### config.mk
export PLATFORM = ihp-sg13g2
export DESIGN_NAME = imem_loader
export DESIGN_NICKNAME = d
export VERILOG_FILES = /design/src/rtl/imem_loader.sv
export SDC_FILE = /design/constraint.sdc
export NUM_CORES = 1
export LEC_CHECK = 0
export ABC_CLOCK_PERIOD_IN_PS = 1900
export BUFFER_PORTS_ARGS = -buffer_cell sg13g2_buf_2
export CAP_MARGIN = 20
export CORE_UTILIZATION = 58
export DETAILED_ROUTE_END_ITERATION = 12
export PLACE_DENSITY = 0.88
export SLEW_MARGIN = 10
export SYNTH_ARGS = -nofsm -noshare
export SYNTH_HDL_FRONTEND = slang
export SYNTH_SLANG_ARGS = --single-unit
export TNS_END_PERCENT = 1
### constraint.sdc
create_clock -name clk -period 1.9 [get_ports clk]
set_input_delay 0.095 -clock clk [delete_from_list [all_inputs] [get_ports clk]]
set_output_delay 0.095 -clock clk [all_outputs]
set_load 0.02 [all_outputs]
### src/rtl/imem_loader.sv
// Boot loader: turns a length-prefixed big-endian byte stream into
// instruction-memory word writes, then releases the CPU.
module imem_loader #(
  parameter int unsigned MAX_WORDS = 256,
  parameter logic [31:0] BASE_ADDR = 32'h0000_0000
) (
  input  logic        clk,
  input  logic        startin,
  input  logic        byte_valid,
  input  logic [7:0]  byte_data,
  output logic        byte_ready,
  output logic        imem_we,
  output logic [31:0] imem_addr,
  output logic [31:0] imem_wdata,
  output logic        cpu_run,
  output logic        load_err
);

  typedef enum logic [2:0] {HDR0, HDR1, DATA, WRITE, DONE, ERR} state_e;

  state_e      state_q;
  logic [15:0] count_q;
  logic [15:0] word_idx_q;
  logic [1:0]  byte_idx_q;
  logic [23:0] shift_q;
  logic        we_q;
  logic        run_q;
  logic        err_q;
  logic [31:0] addr_q;
  logic [31:0] wdata_q;

  logic        xfer;
  logic [15:0] hdr_count;
  logic [15:0] word_next;

  assign byte_ready = state_q inside {HDR0, HDR1, DATA};
  assign xfer       = byte_valid & byte_ready;
  assign hdr_count  = {count_q[15:8], byte_data};
  assign word_next  = word_idx_q + 16'd1;

  // A reset landing on the WRITE cycle must not let the strobe escape.
  assign imem_we    = we_q & startin;
  assign imem_addr  = addr_q;
  assign imem_wdata = wdata_q;
  assign cpu_run    = run_q;
  assign load_err   = err_q;

  always_ff @(posedge clk) begin
    if (!startin) begin
      state_q    <= HDR0;
      count_q    <= '0;
      word_idx_q <= '0;
      byte_idx_q <= '0;
      shift_q    <= '0;
      we_q       <= 1'b0;
      run_q      <= 1'b0;
      err_q      <= 1'b0;
      addr_q     <= '0;
      wdata_q    <= '0;
    end else begin
      we_q <= 1'b0;
      unique case (state_q)
        HDR0: if (xfer) begin
          count_q <= {byte_data, 8'h00};
          state_q <= HDR1;
        end
        HDR1: if (xfer) begin
          count_q <= hdr_count;
          if (hdr_count == 16'd0) begin
            run_q   <= 1'b1;
            state_q <= DONE;
          end else if (32'(hdr_count) > MAX_WORDS) begin
            err_q   <= 1'b1;
            state_q <= ERR;
          end else begin
            word_idx_q <= '0;
            byte_idx_q <= '0;
            state_q    <= DATA;
          end
        end
        DATA: if (xfer) begin
          shift_q    <= {shift_q[15:0], byte_data};
          byte_idx_q <= byte_idx_q + 2'd1;
          if (byte_idx_q == 2'd3) begin
            wdata_q <= {shift_q, byte_data};
            addr_q  <= BASE_ADDR + {14'd0, word_idx_q, 2'b00};
            we_q    <= 1'b1;
            state_q <= WRITE;
          end
        end
        WRITE: begin
          word_idx_q <= word_next;
          if (word_next == count_q) begin
            run_q   <= 1'b1;
            state_q <= DONE;
          end else begin
            state_q <= DATA;
          end
        end
        DONE: state_q <= DONE;
        ERR:  state_q <= ERR;
        default: state_q <= ERR;
      endcase
    end
  end

endmodule
==> results.ini, run 1 <==
[layout]
fin_nets = 873
antenna_cells = 0
fillers = 857
area_growth_pct = 16.65
drive_above_1_share_pct = 9.651
fin_cells = 860

[setup_path]
r2r_start = word_idx_q[1]
worstPathMaxFanout = 8
worst-path-buf-inv = 0
worst_path_most_repeated_cell = nand4_1
r2r_slack_ns = 0.20
cp-start-kind = flop
critPathSlowestCell = nor4_2
required_ns = 2.10
cp-end-kind = flop
ff2ff_path_depth = 6
arrival_ns = 1.90
timing.rr.end = state_q[2]
path_cells = nand4_1 > nor4_2 > nand4_1 > nand4_1 > nand4_1 > o21ai_1
critPathTopFamily = simple AND/OR/NAND/NOR gates
worst_path_largest_cell_delay_ns = 0.40
crit_type = reg2reg

[die]
fp.dieH_microns = 170
fp.dieW_microns = 170
row_count = 35
design.core.area_sq_um = 17780
die_area_sq_um = 28900
tapCellCount = 0
io_pins = 79
initial_core_util_pct = 59.45

[hold_path]
min_to = load_err
hp-start = load_err
holdPathStages = 2
hp-class = reg2reg

[routing]
vias_per_cell = 5.959
wire_per_inst_microns = 23.55
routed_wirelength_microns = 20250
dr.first_iter.drc_count = 276
dr_total_vias = 5125
ant_nets = 0
drc = 0
drtPass1Iterations = 4

[clock_tree]
clock-sinks = 112
post-cts-setup-buffers = 0
cts.path.max_buffers = 2
cts_tree = done
cts.clk_slew.worst_paths_ns = 0.04
root_buffer = buf_4
cts_hold_repair.buffers = 11
htree_levels = 4
cts_buffers = 17
clk_latency_ns = 0.33
ctsResizeCount = 0

[logic_synthesis]
yosysSeqAreaShare_pct = 51.91
yosysWarnings = 1
syn_inst = 658
syn_avg_cell_area_sq_um = 16.06
synth_area_sq_um = 10570
synthFlopType = dfrbpq_1
synth_cell_types = 33
synth-seq-cells = 112

[sta]
hold_violations = 0
setup_viol = 0
slew_headroom_pct = 85.62
fin_crit_ns = 1.696
skew_ns = 0.003742
post-route-period-util_pct = 89.25
slew_viol_final = 0
tns_ns = 0
rsz0062_at_grt = no
fmax_mhz = 589.7
drv_fanout = 1
layout_setup_ws_ns = 0.2042
max_slew.worst_pin.slew_ns = 0.3605

[placed_design]
dp_hpwl_microns = 15640
gp_congestion = 0.5372
dp_cells = 832
place_ws_ns = 0.2616
portBuffers = 62

[power]
power_density_nw_per_um2 = 386.1
totalPowerFinal_mw = 4.761
vdd_drop_max_mv = 11.49
p_leak_nw = 396.1

[global_route]
busiest_layer = Metal2
first_global_vias = 5194
grt_max_degree = 17
overflow = 0
antenna_found_initial = 0
use_metal2_pct = 24.89
use_metal3_pct = 15.13
grt_pass1_wl_microns = 32980
grt_util_all_layers_pct = 9.747
use_metal4_pct = 0.04746

[status]
violations = max-fanout violations
status = finished, violations left

[flow_run]
cap_violations = 0

-- per-layer routing --
layer	part of all wire, %	up-vias	wire length (microns)
Metal5	0.21	-	43
Metal4	3.7	4	745
Metal3	44	174	8946
Metal2	52	2313	10520
Metal1	-	2634	-
-- placed cells by master (no fill, tap or decap) --
cell,instances
and2_1,18
tielo,16
nand3_1,25
a21o_1,1
dfrbpq_1,112
nor4_1,7
nor3_2,2
buf_4,1
a21oi_1,103
inv_1,16
nor2b_1,4
nand3b_1,2
o21ai_1,77
a22oi_1,12
tiehi,112
nand2_1,92
buf_2,63
nor2_1,31
xor2_1,4
xnor2_1,9
or4_1,7
nand4_1,13
nor3_1,15
nor4_2,1
dlygate4sd3_1,11
or3_1,5
mux2_1,11
a221oi_1,4
nand2b_1,2
buf_1,62
and4_1,4
buf_8,16
or2_1,2
-- where the power goes --
part	total, mW	switching, mW	internal, mW
clock	1.17	0.532	0.635
combinational	0.326	0.222	0.104
sequential	3.27	0.0302	3.24
total	4.76	0.784	3.98
-- cell type report --
cell class,instances,area (sq um),area share [%]
inverters,16,87.09,0.7063
tie cells,128,929.0,7.534
flip-flops and latches,112,5487,44.50
repair buffers,136,1201,9.741
multi-input cells,451,4235,34.34
clock buffers,17,391.9,3.178
-- cell families (layout without fill, tap and decap cells) --
logic type      after synthesis  count (layout)  share of synthesized area [%]
simple gates                230             230                          19.04
compound gates              197             197                          17.35
flops                       112             112                          51.91
buf+inv                      93             169                          7.896
xor+xnor                     13              13                          1.785
mux                          11              11                          1.888
other cells                   2             128                         0.1373
-- cells in the mapped netlist (4+ instances only) --
master,number,share of area [%]
nand3_1,25,2.1
and4_1,4,0.55
buf_2,6,0.51
nor3_1,15,1.3
and2_1,18,1.5
nor2_1,31,2.1
or3_1,5,0.60
xnor2_1,9,1.2
buf_4,5,0.69
or4_1,7,0.96
nand2_1,92,6.3
a221oi_1,4,0.55
buf_8,4,0.89
dfrbpq_1,112,52
o21ai_1,77,6.6
a22oi_1,12,1.2
inv_1,16,0.82
nor4_1,7,0.72
a21oi_1,103,8.8
nand4_1,13,1.3
buf_1,60,4.1
mux2_1,11,1.9
nor2b_1,4,0.34
xor2_1,4,0.55
-- stage by stage --
| step | area (sq um) | hold WS (ns) | utilization [%] |
|---|---|---|---|
| final | 12330 | 0.2967 | 69.35 |
| after CTS | 12330 | 0.2970 | 69.35 |
| after global placement | 11760 | 0.2783 | 66.13 |
| after global routing | 12330 | 0.3104 | 69.35 |
| after floorplan | 11490 | 0.2008 | - |
| after detailed placement | 11760 | 0.2795 | 66.13 |
-- worst max path at each step --
stage | cells past startpoint | endpoint | from
2_1_floorplan | 8 | cpu_run | word_idx_q[1]
3_3_place_gp | 6 | state_q[2] | word_idx_q[1]
3_5_place_dp | 6 | state_q[2] | word_idx_q[1]
4_1_cts | 6 | cpu_run | word_idx_q[1]
5_1_grt | 6 | state_q[2] | word_idx_q[1]
6_report | 6 | state_q[2] | word_idx_q[1]
-- flip-flops by register name, summed over array words and instances (netlist names), 2 cells and up --
| name | cells |
|---|---|
| word_idx_q | 16 |
| state_q | 3 |
| count_q | 16 |
| shift_q | 24 |
| imem_addr | 16 |
| imem_wdata | 32 |
| byte_idx_q | 2 |
-- worst register-to-register path, stage by stage, from the launching register on --
cell	delay, ns
dfrbpq_1	0.27
nand4_1	0.35
nor4_2	0.40
nand4_1	0.18
nand4_1	0.09
nand4_1	0.15
o21ai_1	0.12
Power figures use the tool's default switching activity.
==> run 2, diff against run 1 <==
--- a/config.mk
+++ b/config.mk
@@ -5,12 +5,12 @@
 export SDC_FILE = /design/constraint.sdc
 export NUM_CORES = 1
 export LEC_CHECK = 0
-export ABC_CLOCK_PERIOD_IN_PS = 1900
+export ABC_CLOCK_PERIOD_IN_PS = 1600
 export BUFFER_PORTS_ARGS = -buffer_cell sg13g2_buf_2
 export CAP_MARGIN = 20
-export CORE_UTILIZATION = 58
+export CORE_UTILIZATION = 33
 export DETAILED_ROUTE_END_ITERATION = 12
-export PLACE_DENSITY = 0.88
+export PLACE_DENSITY_LB_ADDON = 0.25
 export SLEW_MARGIN = 10
 export SYNTH_ARGS = -nofsm -noshare
 export SYNTH_HDL_FRONTEND = slang
==> constraint.sdc (replaced) <==
create_clock -name clk -period 1.6 [get_ports clk]
set_input_delay 0.08 -clock clk [delete_from_list [all_inputs] [get_ports clk]]
set_output_delay 0.08 -clock clk [all_outputs]
set_load 0.02 [all_outputs]
==> results.ini, run 2 (synthesis gave the netlist of run 1 again) <==
[power]
p_leak_nw = 1189  ; +200%
totalPowerFinal_mw = 6.553  ; +38%
power_density_nw_per_um2 = 512.7  ; +33%
vdd_drop_max_mv = 13.27  ; +15%

[clock_tree]
cts.clk_slew.worst_paths_ns = 0.03  ; about the same
cts.path.max_buffers = 2  ; unchanged
cts_buffers = 17  ; unchanged
root_buffer = buf_8
post-cts-setup-buffers = 0  ; unchanged
cts_tree = done
clk_latency_ns = 0.31  ; -0.02 ns
htree_levels = 4  ; unchanged
clock-sinks = 112  ; unchanged

[setup_path]
cp-end-kind = flop
r2r_start = word_idx_q[8]
cp-start-kind = flop
worst_path_largest_cell_delay_ns = 0.30  ; -0.10 ns
worst_path_most_repeated_cell = nand4_1
path_cells = nand3_1 > nor4_2 > nand4_1 > nand4_1 > nand4_1 > o21ai_1
critPathSlowestCell = nand3_1
crit_type = reg2reg
crit_start = word_idx_q[8]
r2r_slack_ns = 0.10  ; -0.10 ns
arrival_ns = 1.67  ; -0.23 ns
worstPathMaxFanout = 7  ; -1
required_ns = 1.77  ; -0.33 ns

[die]
fp.dieH_microns = 214.0  ; +26%
design.core.area_sq_um = 31050  ; +75%
tapCellCount = 0  ; unchanged
initial_core_util_pct = 34.05  ; -25 points
row_count = 46  ; +31%
io_pins = 79  ; unchanged
die_area_sq_um = 45790  ; +58%
fp.dieW_microns = 214.0  ; +26%

[sta]
tns_ns = 0  ; unchanged
skew_ns = 0.01557  ; +0.01183 ns
fin_crit_ns = 1.498  ; -0.1980 ns
drv_fanout = 1  ; unchanged
hold_violations = 0  ; unchanged
post-route-period-util_pct = 93.61  ; +4.4 points
max_slew.worst_pin.slew_ns = 0.3459  ; -0.01460 ns
layout_setup_ws_ns = 0.1022  ; -0.1020 ns
slew_headroom_pct = 86.20  ; +0.58 points
fmax_mhz = 667.6  ; +13%
setup_viol = 0  ; unchanged
rsz0062_at_grt = yes
slew_viol_final = 0  ; unchanged

[routing]
drc = 0  ; unchanged
vias_per_cell = 5.584  ; -6.3%
wire_per_inst_microns = 24.16  ; +2.6%
routed_wirelength_microns = 21120  ; +4.3%
wl_metal3_microns = 10800  ; +21%
drtPass1Iterations = 4  ; unchanged
ant_nets = 0  ; unchanged
metal2_length_microns = 10130  ; -3.7%
dr.first_iter.drc_count = 186  ; -33%
dr_total_vias = 4880  ; -4.8%
wl_metal4_microns = 185  ; -75%

[global_route]
grt_pass1_wl_microns = 33110  ; +0.41%
grt_util_all_layers_pct = 6.312  ; -3.4 points
antenna_found_initial = 0  ; unchanged
grt_max_degree = 17  ; unchanged
first_global_vias = 5248  ; +1.0%
overflow = 0  ; unchanged

[hold_path]
hp-start = byte_data[1]
hp-class = in2reg

[layout]
area_growth_pct = 20.91
fin_area_sq_um = 12780  ; +3.6%
layout_common_cells = dfrbpq_1, tiehi, a21oi_1
drive_above_1_share_pct = 9.954  ; +0.30 points
largest_reg_flops = 32  ; unchanged
antenna_cells = 0  ; unchanged
fin_cells = 874  ; +1.6%
fin_nets = 887  ; +1.6%

[status]
violations = max-fanout violations
status = finished, violations left

[placed_design]
dp_cells = 849  ; +2.0%
post_dp_cell_area_sq_um = 11890  ; +1.1%
gp_congestion = 0.5155  ; -4.0%
portBuffers = 62  ; unchanged
place_ws_ns = 0.1427  ; -0.1189 ns
dp_hpwl_microns = 16780  ; +7.3%

[flow_run]
cap_violations = 0  ; unchanged

## run 2: cell types whose count changed in the layout (fill, tap and decap cells not counted)
cell and delta:
buf_1 +14, nor3_1 -1, buf_8 -15, dlygate4sd3_1 -3
buf_2 +2, buf_16 +16, nor3_2 +1
## run 2: final timing paths
path | to | cells after the start
max reg2reg | cpu_run | 6
max | cpu_run | 6
min reg2reg | imem_wdata[27] | 2
min | imem_wdata[1] | 3
## run 2: report_power, final
part           internal [mW]  switching, mW
combinational          0.126          0.261
clock                   1.50          0.780
sequential              3.85         0.0343
total                   5.48           1.08
## run 2: timing repair
action | in CTS | in global routing
hold endpoints to repair | 9 | 0
endpoints found under the setup margin | 0 | 4
gates resized for setup | 0 | 1
hold buffers | 8 | 0
## run 2: worst max-delay path: cells and delay by family (launching register included)
| kind | cells | cell delay, ns |
|---|---|---|
| AO/OA/AOI/OAI | 1 | 0.11 |
| AND/OR/NAND/NOR | 5 | 0.98 |
| flip-flops | 1 | 0.28 |
## run 2: cell type report
cell class | instances | area (sq um)
fillers | 1972 | 18270
flip-flops and latches | 112 | 5487
multi-input cells | 451 | 4242
repair buffers | 150 | 1286
tie cells | 128 | 929.0
clock buffers | 17 | 749.3
inverters | 16 | 87.09
## run 2: stage by stage
step	util, %	hold slack, ns
after CTS	41.14	0.006263
after floorplan	-	0.1858
after detailed placement	38.31	0.2794
after global placement	38.31	0.2760
after global routing	41.16	0.002243
final	41.16	0.009326
## run 2: per-layer routing
layer   global-route usage (%)  share of wire (%)
Metal2                   13.65                 48
Metal3                   11.71                 51
Metal4                       0               0.88
Metal5                       0                  0
==> run 3, diff against run 2 <==
--- a/config.mk
+++ b/config.mk
@@ -10,8 +10,8 @@
 export CAP_MARGIN = 20
 export CORE_UTILIZATION = 33
 export DETAILED_ROUTE_END_ITERATION = 12
+export MAX_ROUTING_LAYER = Metal4
 export PLACE_DENSITY_LB_ADDON = 0.25
-export SLEW_MARGIN = 10
 export SYNTH_ARGS = -nofsm -noshare
 export SYNTH_HDL_FRONTEND = slang
 export SYNTH_SLANG_ARGS = --single-unit
==> results.ini, run 3 (synthesis gave the netlist of run 1 again) <==
[setup_path]
cp-end-kind = flop
crit_type = reg2reg
worstPathMaxFanout = 7  ; unchanged
worst_path_largest_cell_delay_ns = 0.30  ; about the same
path_cells = nand3_1 > nor4_2 > nand4_1 > nand4_1 > nand4_1 > o21ai_1
cp-start-kind = flop
worst-path-buf-inv = 0  ; unchanged
critPathSlowestCell = nand3_1
worst_path_most_repeated_cell = nand4_1
critPathTopFamily = simple AND/OR/NAND/NOR gates
required_ns = 1.77  ; about the same
arrival_ns = 1.66  ; about the same

[placed_design]
dp_hpwl_microns = 16780  ; unchanged
gp_congestion = 0.6403  ; +24%
portBuffers = 62  ; unchanged
dp_cells = 849  ; unchanged
post_dp_cell_area_sq_um = 11890  ; unchanged

[power]
clkPwrFrac_pct = 34.8  ; about the same
vdd_drop_max_mv = 13.26  ; -0.10%
p_leak_nw = 1189  ; unchanged
p_comb_share_pct = 5.9  ; about the same
totalPowerFinal_mw = 6.549  ; about the same
internal_power_mw = 5.476  ; about the same
p_sw_mw = 1.072  ; -0.37%
power_density_nw_per_um2 = 512.4  ; about the same
switching_share_pct = 16.36  ; -0.051 points
seqPwrFrac_pct = 59.3  ; about the same

[clock_tree]
htree_levels = 4  ; unchanged
cts.clk_slew.worst_paths_ns = 0.03  ; about the same
post-cts-setup-buffers = 0  ; unchanged
root_buffer = buf_8
cts_tree = done
cts.path.max_buffers = 2  ; unchanged
clock-sinks = 112  ; unchanged
clk_latency_ns = 0.31  ; about the same
cts_buffers = 17  ; unchanged

[layout]
drive_above_1_share_pct = 9.954  ; unchanged
area_growth_pct = 20.91  ; unchanged
fillers = 1972  ; unchanged
fin_nets = 887  ; unchanged
largest_reg_flops = 32  ; unchanged
fin_cells = 874  ; unchanged
layout_common_cells = dfrbpq_1, tiehi, a21oi_1
fin_area_sq_um = 12780  ; unchanged
antenna_cells = 0  ; unchanged

[global_route]
overflow = 0  ; unchanged
first_global_vias = 5285  ; +0.71%
grt_util_all_layers_pct = 8.725  ; +2.4 points
grt_pass1_wl_microns = 33180  ; +0.20%
antenna_found_initial = 0  ; unchanged
grt_max_degree = 17  ; unchanged

[status]
violations = max-fanout violations
status = finished, violations left

[die]
initial_core_util_pct = 34.05  ; unchanged
row_count = 46  ; unchanged
fp.dieW_microns = 214.0  ; unchanged
fp.dieH_microns = 214.0  ; unchanged
tapCellCount = 0  ; unchanged
design.core.area_sq_um = 31050  ; unchanged
die_area_sq_um = 45790  ; unchanged
io_pins = 79  ; unchanged

[sta]
skew_ns = 0.01406  ; -0.001507 ns
rsz0062_at_grt = yes
fmax_mhz = 672.3  ; +0.70%
fin_crit_ns = 1.487  ; -0.01041 ns
max_slew.worst_pin.slew_ns = 0.3439  ; -0.002080 ns
slew_viol_final = 0  ; unchanged
drv_fanout = 1  ; unchanged
tns_ns = 0  ; unchanged
setup_viol = 0  ; unchanged
post-route-period-util_pct = 92.96  ; -0.65 points
slew_headroom_pct = 86.29  ; about the same
hold_ws_ns = 0.01105  ; +0.001724 ns
hold_violations = 0  ; unchanged

[routing]
ant_nets = 0  ; unchanged
drc = 0  ; unchanged
drtPass1Iterations = 4  ; unchanged
dr_total_vias = 4905  ; +0.51%
wire_per_inst_microns = 24.15  ; about the same
vias_per_cell = 5.612  ; +0.51%
dr.first_iter.drc_count = 153  ; -18%
routed_wirelength_microns = 21110  ; about the same

[flow_run]
cap_violations = 0  ; unchanged

[hold_path]
hp-class = in2reg

==> run 3: cell counts in the layout (fill, tap and decap cells not counted) <==
Identical to the previous run, type by type.
==> run 3: worst min-delay path, delay by kind of cell <==
kind / cells / cell delay [ns]
buffers and inverters: 1 / 0.09
and+or+nand+nor: 1 / 0.04
AOI/OAI and AO/OA: 1 / 0.06
==> run 3: per-layer routing <==
layer   GRT usage (%)  wire, microns  vias up  part of all wire [%]
Metal3          11.72          10830       52                    51
Metal2          13.61           9961     2193                    47
Metal5              -              0        -                     0
Metal1              -              -     2660                     -
Metal4        0.01929            309        0                   1.5
==> run 3: area by class of cell <==
class / instances / area, sq um / area share [%]
clock buffers: 17 / 749.3 / 5.863
inverters: 16 / 87.09 / 0.6814
multi-input cells: 451 / 4242 / 33.19
flip-flops and latches: 112 / 5487 / 42.93
tie cells: 128 / 929.0 / 7.269
repair buffers: 150 / 1286 / 10.07
==> run 3: through the flow <==
| stage | util, % | worst slack, ns |
|---|---|---|
| 4_1_cts | 41.14 | 0.1402 |
| 2_1_floorplan | - | 0.2842 |
| 5_1_grt | 41.16 | -0.01574 |
| 6_report | 41.16 | 0.1126 |
| 3_3_place_gp | 38.31 | 0.1688 |
| 3_5_place_dp | 38.31 | 0.1427 |
==> run 3: path summary, 6_finish.rpt <==
check	slack (ns)	end	depth (start not counted)	from
setup / recovery	0.11	cpu_run	6	word_idx_q[8]
hold / removal	0.01	imem_wdata[1]	3	byte_data[1]
setup reg to reg	0.11	cpu_run	6	word_idx_q[8]
hold reg to reg	0.29	imem_wdata[27]	2	shift_q[19]
==> run 3: repair_timing <==
item,CTS,global route
hold buffers,8,0
endpoints found under the hold margin,9,0
gates resized for setup,0,1
endpoints found under the setup margin,0,4
==> run 3: power groups by stage <==
stage	logic, mW	registers (mW)	clock network, mW
finish	0.386	3.89	2.28
floorplan	0.278	3.91	0
detailed placement	0.368	3.92	0
CTS	0.380	3.89	2.34
global placement	0.371	3.92	0
global route	0.435	3.89	2.44
